File: src/rtl/mips_bus_arbiter_if.sv
// rtl/mips_bus_arbiter_if.sv - bus bundle between two CPU masters, the arbiter and the shared slave
// Purpose: carries the m0 (fetch), m1 (data) and s (memory) Avalon-style signal groups.
// Modports:
//   master - the arbiter's view: takes master requests, drives the slave side
//   slave  - the environment's view: drives master requests and the slave response
interface mips_bus_arbiter_if;
    logic [31:0] m0_address;
    logic        m0_read;
    logic        m0_write;
    logic [31:0] m0_writedata;
    logic [3:0]  m0_byteenable;
    logic        m0_waitrequest;
    logic [31:0] m0_readdata;

    logic [31:0] m1_address;
    logic        m1_read;
    logic        m1_write;
    logic [31:0] m1_writedata;
    logic [3:0]  m1_byteenable;
    logic        m1_waitrequest;
    logic [31:0] m1_readdata;

    logic [31:0] s_address;
    logic        s_read;
    logic        s_write;
    logic [31:0] s_writedata;
    logic [3:0]  s_byteenable;
    logic        s_waitrequest;
    logic [31:0] s_readdata;

    modport master (
        input  m0_address, m0_read, m0_write, m0_writedata, m0_byteenable,
        output m0_waitrequest, m0_readdata,
        input  m1_address, m1_read, m1_write, m1_writedata, m1_byteenable,
        output m1_waitrequest, m1_readdata,
        output s_address, s_read, s_write, s_writedata, s_byteenable,
        input  s_waitrequest, s_readdata
    );

    modport slave (
        output m0_address, m0_read, m0_write, m0_writedata, m0_byteenable,
        input  m0_waitrequest, m0_readdata,
        output m1_address, m1_read, m1_write, m1_writedata, m1_byteenable,
        input  m1_waitrequest, m1_readdata,
        input  s_address, s_read, s_write, s_writedata, s_byteenable,
        output s_waitrequest, s_readdata
    );
endinterface

File: src/rtl/mips_bus_arbiter.sv
// rtl/mips_bus_arbiter.sv - two-master arbiter for one shared memory slave with stall watchdog
// Purpose: grants one transaction at a time to the fetch master (m0) or data master (m1),
//          muxes the owner onto the slave and holds the other in waitrequest.
// Ports:
//   clk          - clock, rising edge
//   reset        - asynchronous active-high reset
//   bus          - mips_bus_arbiter_if.master (m0_*, m1_*, s_* groups)
//   grant        - one-hot owner {m1,m0}, 2'b00 when idle
//   timeout_err  - sticky, set when the watchdog aborts a transaction
module mips_bus_arbiter #(
    parameter bit          ROUND_ROBIN = 1'b1,
    parameter int unsigned TIMEOUT     = 1024
) (
    input  logic                clk,
    input  logic                reset,
    mips_bus_arbiter_if.master  bus,
    output logic [1:0]          grant,
    output logic                timeout_err
);
    localparam int CW = (TIMEOUT > 0) ? $clog2(TIMEOUT + 1) : 1;
    localparam logic [CW-1:0] CNT_LIMIT = CW'(TIMEOUT);

    typedef enum logic [1:0] {
        IDLE = 2'd0,
        OWN0 = 2'd1,
        OWN1 = 2'd2
    } state_t;

    state_t          state_q, state_d;
    logic            last_grant_q, last_grant_d;   // 0: m0 served last, 1: m1 served last
    logic [CW-1:0]   cnt_q, cnt_d;
    logic            timeout_err_q, timeout_err_d;

    logic            req0, req1;
    logic            own_req;
    logic            own_id;
    logic            wd_hit;

    assign req0 = bus.m0_read | bus.m0_write;
    assign req1 = bus.m1_read | bus.m1_write;

    // Abort cycle: the owner has been stalled TIMEOUT cycles and the slave is still stalling.
    assign wd_hit = (TIMEOUT != 0) && (cnt_q == CNT_LIMIT) && bus.s_waitrequest;

    always_ff @(posedge clk or posedge reset) begin
        if (reset) begin
            state_q       <= IDLE;
            last_grant_q  <= 1'b1;
            cnt_q         <= '0;
            timeout_err_q <= 1'b0;
        end else begin
            state_q       <= state_d;
            last_grant_q  <= last_grant_d;
            cnt_q         <= cnt_d;
            timeout_err_q <= timeout_err_d;
        end
    end

    always_comb begin
        state_d       = state_q;
        last_grant_d  = last_grant_q;
        cnt_d         = cnt_q;
        timeout_err_d = timeout_err_q;
        own_req       = 1'b0;
        own_id        = 1'b0;
        case (state_q)
            IDLE: begin
                cnt_d = '0;
                if (req0 && req1) begin
                    state_d = (ROUND_ROBIN && last_grant_q) ? OWN0 : OWN1;
                end else if (req0) begin
                    state_d = OWN0;
                end else if (req1) begin
                    state_d = OWN1;
                end
            end
            OWN0, OWN1: begin
                own_id  = (state_q == OWN1);
                own_req = own_id ? req1 : req0;
                if (!own_req) begin
                    // Owner withdrew: release without touching fairness history.
                    state_d = IDLE;
                end else if (wd_hit) begin
                    state_d       = IDLE;
                    timeout_err_d = 1'b1;
                    last_grant_d  = own_id;
                end else if (!bus.s_waitrequest) begin
                    state_d      = IDLE;
                    last_grant_d = own_id;
                end else if ((TIMEOUT != 0) && (cnt_q != '1)) begin
                    cnt_d = cnt_q + CW'(1);
                end
            end
            default: state_d = IDLE;
        endcase
    end

    always_comb begin
        bus.s_address      = '0;
        bus.s_read         = 1'b0;
        bus.s_write        = 1'b0;
        bus.s_writedata    = '0;
        bus.s_byteenable   = '0;
        bus.m0_waitrequest = 1'b1;
        bus.m1_waitrequest = 1'b1;
        grant              = 2'b00;
        case (state_q)
            OWN0: begin
                bus.s_address      = bus.m0_address;
                bus.s_read         = bus.m0_read & ~bus.m0_write;   // write wins a read+write
                bus.s_write        = bus.m0_write;
                bus.s_writedata    = bus.m0_writedata;
                bus.s_byteenable   = bus.m0_byteenable;
                bus.m0_waitrequest = bus.s_waitrequest & ~wd_hit;
                grant              = 2'b01;
            end
            OWN1: begin
                bus.s_address      = bus.m1_address;
                bus.s_read         = bus.m1_read & ~bus.m1_write;
                bus.s_write        = bus.m1_write;
                bus.s_writedata    = bus.m1_writedata;
                bus.s_byteenable   = bus.m1_byteenable;
                bus.m1_waitrequest = bus.s_waitrequest & ~wd_hit;
                grant              = 2'b10;
            end
            default: ;
        endcase
    end

    assign bus.m0_readdata = bus.s_readdata;
    assign bus.m1_readdata = bus.s_readdata;
    assign timeout_err     = timeout_err_q;
endmodule
File: src/flat_wrapper.sv
// flat-port wrapper written by rule: the top's interface ports become plain ports
module mips_bus_arbiter_flat 
#(
    parameter bit          ROUND_ROBIN = 1'b1,
    parameter int unsigned TIMEOUT     = 1024
)
  (clk, reset, grant, timeout_err, bus_m0_address, bus_m0_read, bus_m0_write, bus_m0_writedata, bus_m0_byteenable, bus_m0_waitrequest, bus_m0_readdata, bus_m1_address, bus_m1_read, bus_m1_write, bus_m1_writedata, bus_m1_byteenable, bus_m1_waitrequest, bus_m1_readdata, bus_s_address, bus_s_read, bus_s_write, bus_s_writedata, bus_s_byteenable, bus_s_waitrequest, bus_s_readdata);
  mips_bus_arbiter_if bus_i ();
  input  logic clk;
  input  logic reset;
  output logic [1:0] grant;
  output logic timeout_err;
  input wire logic [$bits(bus_i.m0_address)-1:0] bus_m0_address;
  input wire logic [$bits(bus_i.m0_read)-1:0] bus_m0_read;
  input wire logic [$bits(bus_i.m0_write)-1:0] bus_m0_write;
  input wire logic [$bits(bus_i.m0_writedata)-1:0] bus_m0_writedata;
  input wire logic [$bits(bus_i.m0_byteenable)-1:0] bus_m0_byteenable;
  output wire logic [$bits(bus_i.m0_waitrequest)-1:0] bus_m0_waitrequest;
  output wire logic [$bits(bus_i.m0_readdata)-1:0] bus_m0_readdata;
  input wire logic [$bits(bus_i.m1_address)-1:0] bus_m1_address;
  input wire logic [$bits(bus_i.m1_read)-1:0] bus_m1_read;
  input wire logic [$bits(bus_i.m1_write)-1:0] bus_m1_write;
  input wire logic [$bits(bus_i.m1_writedata)-1:0] bus_m1_writedata;
  input wire logic [$bits(bus_i.m1_byteenable)-1:0] bus_m1_byteenable;
  output wire logic [$bits(bus_i.m1_waitrequest)-1:0] bus_m1_waitrequest;
  output wire logic [$bits(bus_i.m1_readdata)-1:0] bus_m1_readdata;
  output wire logic [$bits(bus_i.s_address)-1:0] bus_s_address;
  output wire logic [$bits(bus_i.s_read)-1:0] bus_s_read;
  output wire logic [$bits(bus_i.s_write)-1:0] bus_s_write;
  output wire logic [$bits(bus_i.s_writedata)-1:0] bus_s_writedata;
  output wire logic [$bits(bus_i.s_byteenable)-1:0] bus_s_byteenable;
  input wire logic [$bits(bus_i.s_waitrequest)-1:0] bus_s_waitrequest;
  input wire logic [$bits(bus_i.s_readdata)-1:0] bus_s_readdata;
  assign bus_i.m0_address = bus_m0_address;
  assign bus_i.m0_read = bus_m0_read;
  assign bus_i.m0_write = bus_m0_write;
  assign bus_i.m0_writedata = bus_m0_writedata;
  assign bus_i.m0_byteenable = bus_m0_byteenable;
  assign bus_m0_waitrequest = bus_i.m0_waitrequest;
  assign bus_m0_readdata = bus_i.m0_readdata;
  assign bus_i.m1_address = bus_m1_address;
  assign bus_i.m1_read = bus_m1_read;
  assign bus_i.m1_write = bus_m1_write;
  assign bus_i.m1_writedata = bus_m1_writedata;
  assign bus_i.m1_byteenable = bus_m1_byteenable;
  assign bus_m1_waitrequest = bus_i.m1_waitrequest;
  assign bus_m1_readdata = bus_i.m1_readdata;
  assign bus_s_address = bus_i.s_address;
  assign bus_s_read = bus_i.s_read;
  assign bus_s_write = bus_i.s_write;
  assign bus_s_writedata = bus_i.s_writedata;
  assign bus_s_byteenable = bus_i.s_byteenable;
  assign bus_i.s_waitrequest = bus_s_waitrequest;
  assign bus_i.s_readdata = bus_s_readdata;
  mips_bus_arbiter #(.ROUND_ROBIN(ROUND_ROBIN), .TIMEOUT(TIMEOUT)) u_core (.clk(clk), .reset(reset), .bus(bus_i), .grant(grant), .timeout_err(timeout_err));
endmodule
File: config.mk
export PLATFORM = ihp-sg13g2
export DESIGN_NAME = mips_bus_arbiter_flat
export DESIGN_NICKNAME = d
export VERILOG_FILES = /design/src/rtl/mips_bus_arbiter_if.sv /design/src/rtl/mips_bus_arbiter.sv /design/src/flat_wrapper.sv
export SDC_FILE = /design/constraint.sdc
export NUM_CORES = 1
export LEC_CHECK = 0
export BUFFER_PORTS_ARGS = -buffer_cell sg13g2_buf_1
export CORE_AREA = 20 20 118 121
export CTS_CLUSTER_DIAMETER = 150
export DETAILED_ROUTE_END_ITERATION = 16
export DIE_AREA = 0 0 138 141
export HOLD_SLACK_MARGIN = 0.02
export PLACE_DENSITY = 0.87
export SLEW_MARGIN = 15
export SYNTH_ARGS = -nofsm -noshare
export SYNTH_HDL_FRONTEND = slang
export SYNTH_SLANG_ARGS = --single-unit
File: constraint.sdc
create_clock -name clk -period 3.55 [get_ports clk]
set_input_delay 0.71 -clock clk [delete_from_list [all_inputs] [get_ports clk]]
set_output_delay 0.71 -clock clk [all_outputs]
set_load 0.02 [all_outputs]
Word level (Yosys, flattened, before mapping) --
Cells that the tools add are included.
Word-level totals: bits in registers 15, input port bits 175, output and inout bits 139, word-level logic and storage cells 57
Cells by class: add/sub/neg operators 1, equal/unequal tests 11, multiplexer cells 24, bitwise logic cells 8, reductions and logical operators 9
Operator list (number):
- $pmux W32 S2 | 2
- $mux W11 | 4
- $pmux W11 S2 | 1
- $mux W2 | 7
- $add A11 B1 Y11 const B | 1
- $eq A11 B11 Y1 const B | 1
- $ne A11 B11 Y1 const B | 1
- $pmux W2 S2 | 2
- $pmux W4 S2 | 1
- $ne A2 B1 Y1 const B | 3
- $reduce_and A3 Y1 | 2
- $mux W1 | 5
- $reduce_and A5 Y1 | 1
- $ne A2 B2 Y1 const B | 2
- $ne A4 B1 Y1 const B | 1
- $ne A4 B3 Y1 const B | 1
- $pmux W1 S2 | 2
- $and A1 B1 Y1 | 3
- $not A1 Y1 | 3
- $eq A2 B1 Y1 const B | 1
- $eq A2 B2 Y1 const B | 1
- $logic_and A1 B1 Y1 | 2
- $logic_not A2 Y1 | 1
- $or A1 B1 Y1 | 2
- 3 further kinds | 3

Longest topological paths before layout --
word-level depth 6, gate-level depth with buffers 7

Least setup slack after synthesis --
OpenSTA, ideal clock, no wires.
path kind input port to output port, from input port bus_m1_write, to output port bus_s_read, arrival 0.973 ns, data required time 2.840 ns, slack 1.867 ns, stages 2, cell sequence nand2b_1 > o21ai_1
Between the ends: word-level cells in the longest chain between the ends 3
Ends and longest elaborated chain:
- start, declared | RTL line flat_wrapper.sv:22 | input wire logic [$bits(bus_i.m1_write)-1:0] bus_m1_write;
- $not A1 Y1 | RTL line mips_bus_arbiter.sv:119 | bus.s_read = bus.m1_read & ~bus.m1_write;
- $and A1 B1 Y1 | RTL line mips_bus_arbiter.sv:119
- $pmux W1 S2 | RTL line mips_bus_arbiter.sv:107 | case (state_q)
- end, declared | RTL line flat_wrapper.sv:28 | output wire logic [$bits(bus_i.s_read)-1:0] bus_s_read;
Every way passes these cells.

Worst setup path after layout --
from register u_core.state_q[0], to output port bus_s_writedata[30]
Between the ends: word-level cells in the longest chain between the ends 2, elaborated cells between the ends (all ways) 3
Ends and longest elaborated chain:
- start, declared | RTL line mips_bus_arbiter.sv:29 | state_t state_q, state_d;
- start signal, assigned | RTL line mips_bus_arbiter.sv:52 | state_q <= state_d;
- $eq A2 B2 Y1 / $eq A2 B1 Y1 (equally long branches) | RTL line mips_bus_arbiter.sv:107
- $pmux W32 S2 (*) | RTL line mips_bus_arbiter.sv:107
- end, declared | RTL line flat_wrapper.sv:30 | output wire logic [$bits(bus_i.s_writedata)-1:0] bus_s_writedata;
Every way passes the cells marked *; elsewhere a longest branch is shown, timed or not.

==> flow_summary.yaml <==
outcome:
  run_status: "finished clean"
sta:
  rsz0062_at_grt: "no"
  fin_crit_sh_pct: 62.4
  tightest_slew_ns: 0.322
  max_slew_margin_pct: 87.2
  fmax_mhz: 452
  finalHoldViolations: 0
  setup_viol: 0
  min_period_ns: 2.21
  fin_hold_ws_ns: 0.285
  slew_violations: 0
  drv_fanout: 0
  fin_ws_ns: 1.34
  worst_clock_skew_ns: 0.00260
  finalSetupTns_ns: 0
floorplan:
  start_util_pct: 34.2
  dieArea_um2: 19500
  taps: 0
  num_rows: 26
  pin_count: 314
  die_y_um: 141
  coreArea_um2: 9580
  die_x_um: 138
critical_path:
  crit_fanout: 8
  startpoint: "u_core.state_q[0]"
  critPathCaptureType: "primary output"
  crit_buf_inv: 7
  start_kind: "flop"
  path_class: "reg2out"
  worstPathRequired_ns: 2.84
  path_delay_family: "buffers and inverters"
  cp_slowest_stage_delay_ns: 0.20
  r2r-start: "u_core.state_q[0]"
  cpMostUsedCell: "buf_1"
  ff2ff_setup_slack_ns: 1.85
  crit_slowest_cell: "dfrbpq_1"
  path_cells: "nand2b_2 > inv_2 > buf_1 > buf_1 > buf_1 > buf_1 > a22oi_1 > inv_1 > buf_1"
  critPathArrivalTime_ns: 1.50
finish:
  nets: 659
  drive_above_1_share_pct: 2.07
  fin_util_pct: 46.9
  area_growth_pct: 37.2
  fin_area_um2: 4490
  instances_no_fill: 483
  diodes: 0
routing:
  drc_errors: 0
  dr_total_vias: 2670
  dr_wl_metal3_um: 6550
  route.metal4.wl_um: 608
  drtAntennaViolNets: 0
  wl_per_cell_um: 29.0
  firstDrtPassIters: 4
  wl_metal2_um: 6860
  highest_layer: "Metal4"
  drtIter0Drc: 182
  vias_per_cell: 5.53
  wl_um: 14000
pwr:
  p_sw_share_pct: 52.7
  pwr-share-comb_pct: 71.7
  internal_power_mw: 0.614
  p_per_area_nw_per_um2: 289
  total_power_mw: 1.30
  ir_worst_vdd_mv: 3.49
  p_sw_mw: 0.684
  clkPwrFrac_pct: 7.0
  p_seq_share_pct: 21.3
  p_leak_nw: 329
yosys:
  yosysTopAreaCellShare_pct: 23.2
  synth_most_common_cell: "buf_1"
  synth_common_cells: "buf_1, inv_1, a22oi_1, dfrbpq_1, nand2_1"
  synth.distinct_cells: 30
  seq_area_frac_synth_pct: 22.5
  syn_avg_cell_area_um2: 10.3
  netlist_instances: 317
  synth_area_leader_cell: "a22oi_1"
  yosys_warnings: 1
  synthTopCellsByArea: "a22oi_1, dfrbpq_1, buf_1"
  syn_nets: 492
  synth-main-ff-cell: "dfrbpq_1"
  synth.cell_area_um2: 3270
  synth-seq-cells: 15
run:
  drv_cap: 0
hold_path:
  hold_start: "u_core.timeout_err"
  worstHoldPathType: "reg2reg"
clock_network:
  clk_pin_slew_ns: 0.03
  cts_tree: "built"
  clockBufferDepth: 2
  h-tree-depth: 2
  cts_resized: 0
  hold_buffers: 0
  cts_sinks: 15
  cts_buffers: 5
  cts_setup_buffers: 0
  root_buffer: "buf_4"
  clock_latency_ns: 0.18
grt:
  grt_start_max_net_pins: 9
  antenna_found_initial: 0
  track_usage_pct: 9.37
  grt_pass1_wl_um: 19900
  grt-ovfl-total: 0
  grt_pass1_vias: 2508
placement:
  dpl.cell_count: 477
  dpl.hpwl_um: 12800
  io_buffers: 217
  dpl_cell_area_um2: 4420
  place_congestion: 0.742
  pre_cts_slack_ns: 1.54
[per-layer routing]
layer,GRT usage (%),vias up
Metal5,0,-
Metal4,0.861,0
Metal3,15.0,103
Metal2,22.8,1225
Metal1,-,1342
[registers in the layout, indices dropped and copies added, names as in the netlist]
signal,flops
u_core.last_grant_q,1
u_core.cnt_q,11
u_core.timeout_err,1
u_core.state_q,2
[kinds of logic (layout without fill, tap and decap cells)]
kind of cell           Yosys count  count (layout)  share of synthesized area [%]
buffers and inverters          161             327                           32.0
AO/OA/AOI/OAI                   88              88                           29.4
AND/OR/NAND/NOR                 51              51                           15.1
flip-flops                      15              15                           22.5
XOR/XNOR                         1               1                          0.444
multiplexers                     1               1                          0.554
[final timing paths]
| kind | endpoint | cells after the start |
|---|---|---|
| worst max-delay path | bus_s_writedata[30] | 9 |
| worst min-delay path | u_core.timeout_err | 1 |
| worst max register to register | u_core.cnt_q[2] | 7 |
| worst min register to register | u_core.timeout_err | 1 |
| max in group asynchronous | u_core.state_q[0] | 3 |
| min in group asynchronous | u_core.cnt_q[0] | 2 |
[power by group through the flow]
stage                     combinational, mW  sequential, mW  clock (mW)
after floorplan                       0.634           0.275           0
after global placement                0.904           0.277           0
after detailed placement              0.928           0.279           0
after CTS                             0.931           0.276      0.0941
after global routing                   1.01           0.278       0.102
final                                 0.931           0.276      0.0912
[layout by cell type (no fill, tap or decap), drive strengths merged]
cell / Yosys / routed
nand3b: 1 / 1
nand4: 3 / 3
and4: 2 / 2
mux2: 1 / 1
or2: 2 / 2
a21o: 2 / 2
and3: 3 / 3
buf: 82 / 247
nand2: 12 / 12
nor3: 5 / 5
nand2b: 3 / 3
xnor2: 1 / 1
inv: 79 / 80
dfrbpq: 15 / 15
a221oi: 6 / 6
nor2b: 5 / 5
o21ai: 4 / 4
nand3: 4 / 4
nor2: 5 / 5
nor4: 3 / 3
a22oi: 70 / 70
a21oi: 6 / 6
and2: 3 / 3
[cell type report]
class,instances,area (µm²)
sequential,15,735
multi-input combinational,141,1490
inverter,79,432
clock buffer,5,72.6
clock inverter,1,5.44
timing repair buffer,242,1760
fill,630,5080
No activity file was read; power rests on OpenSTA's default activity.
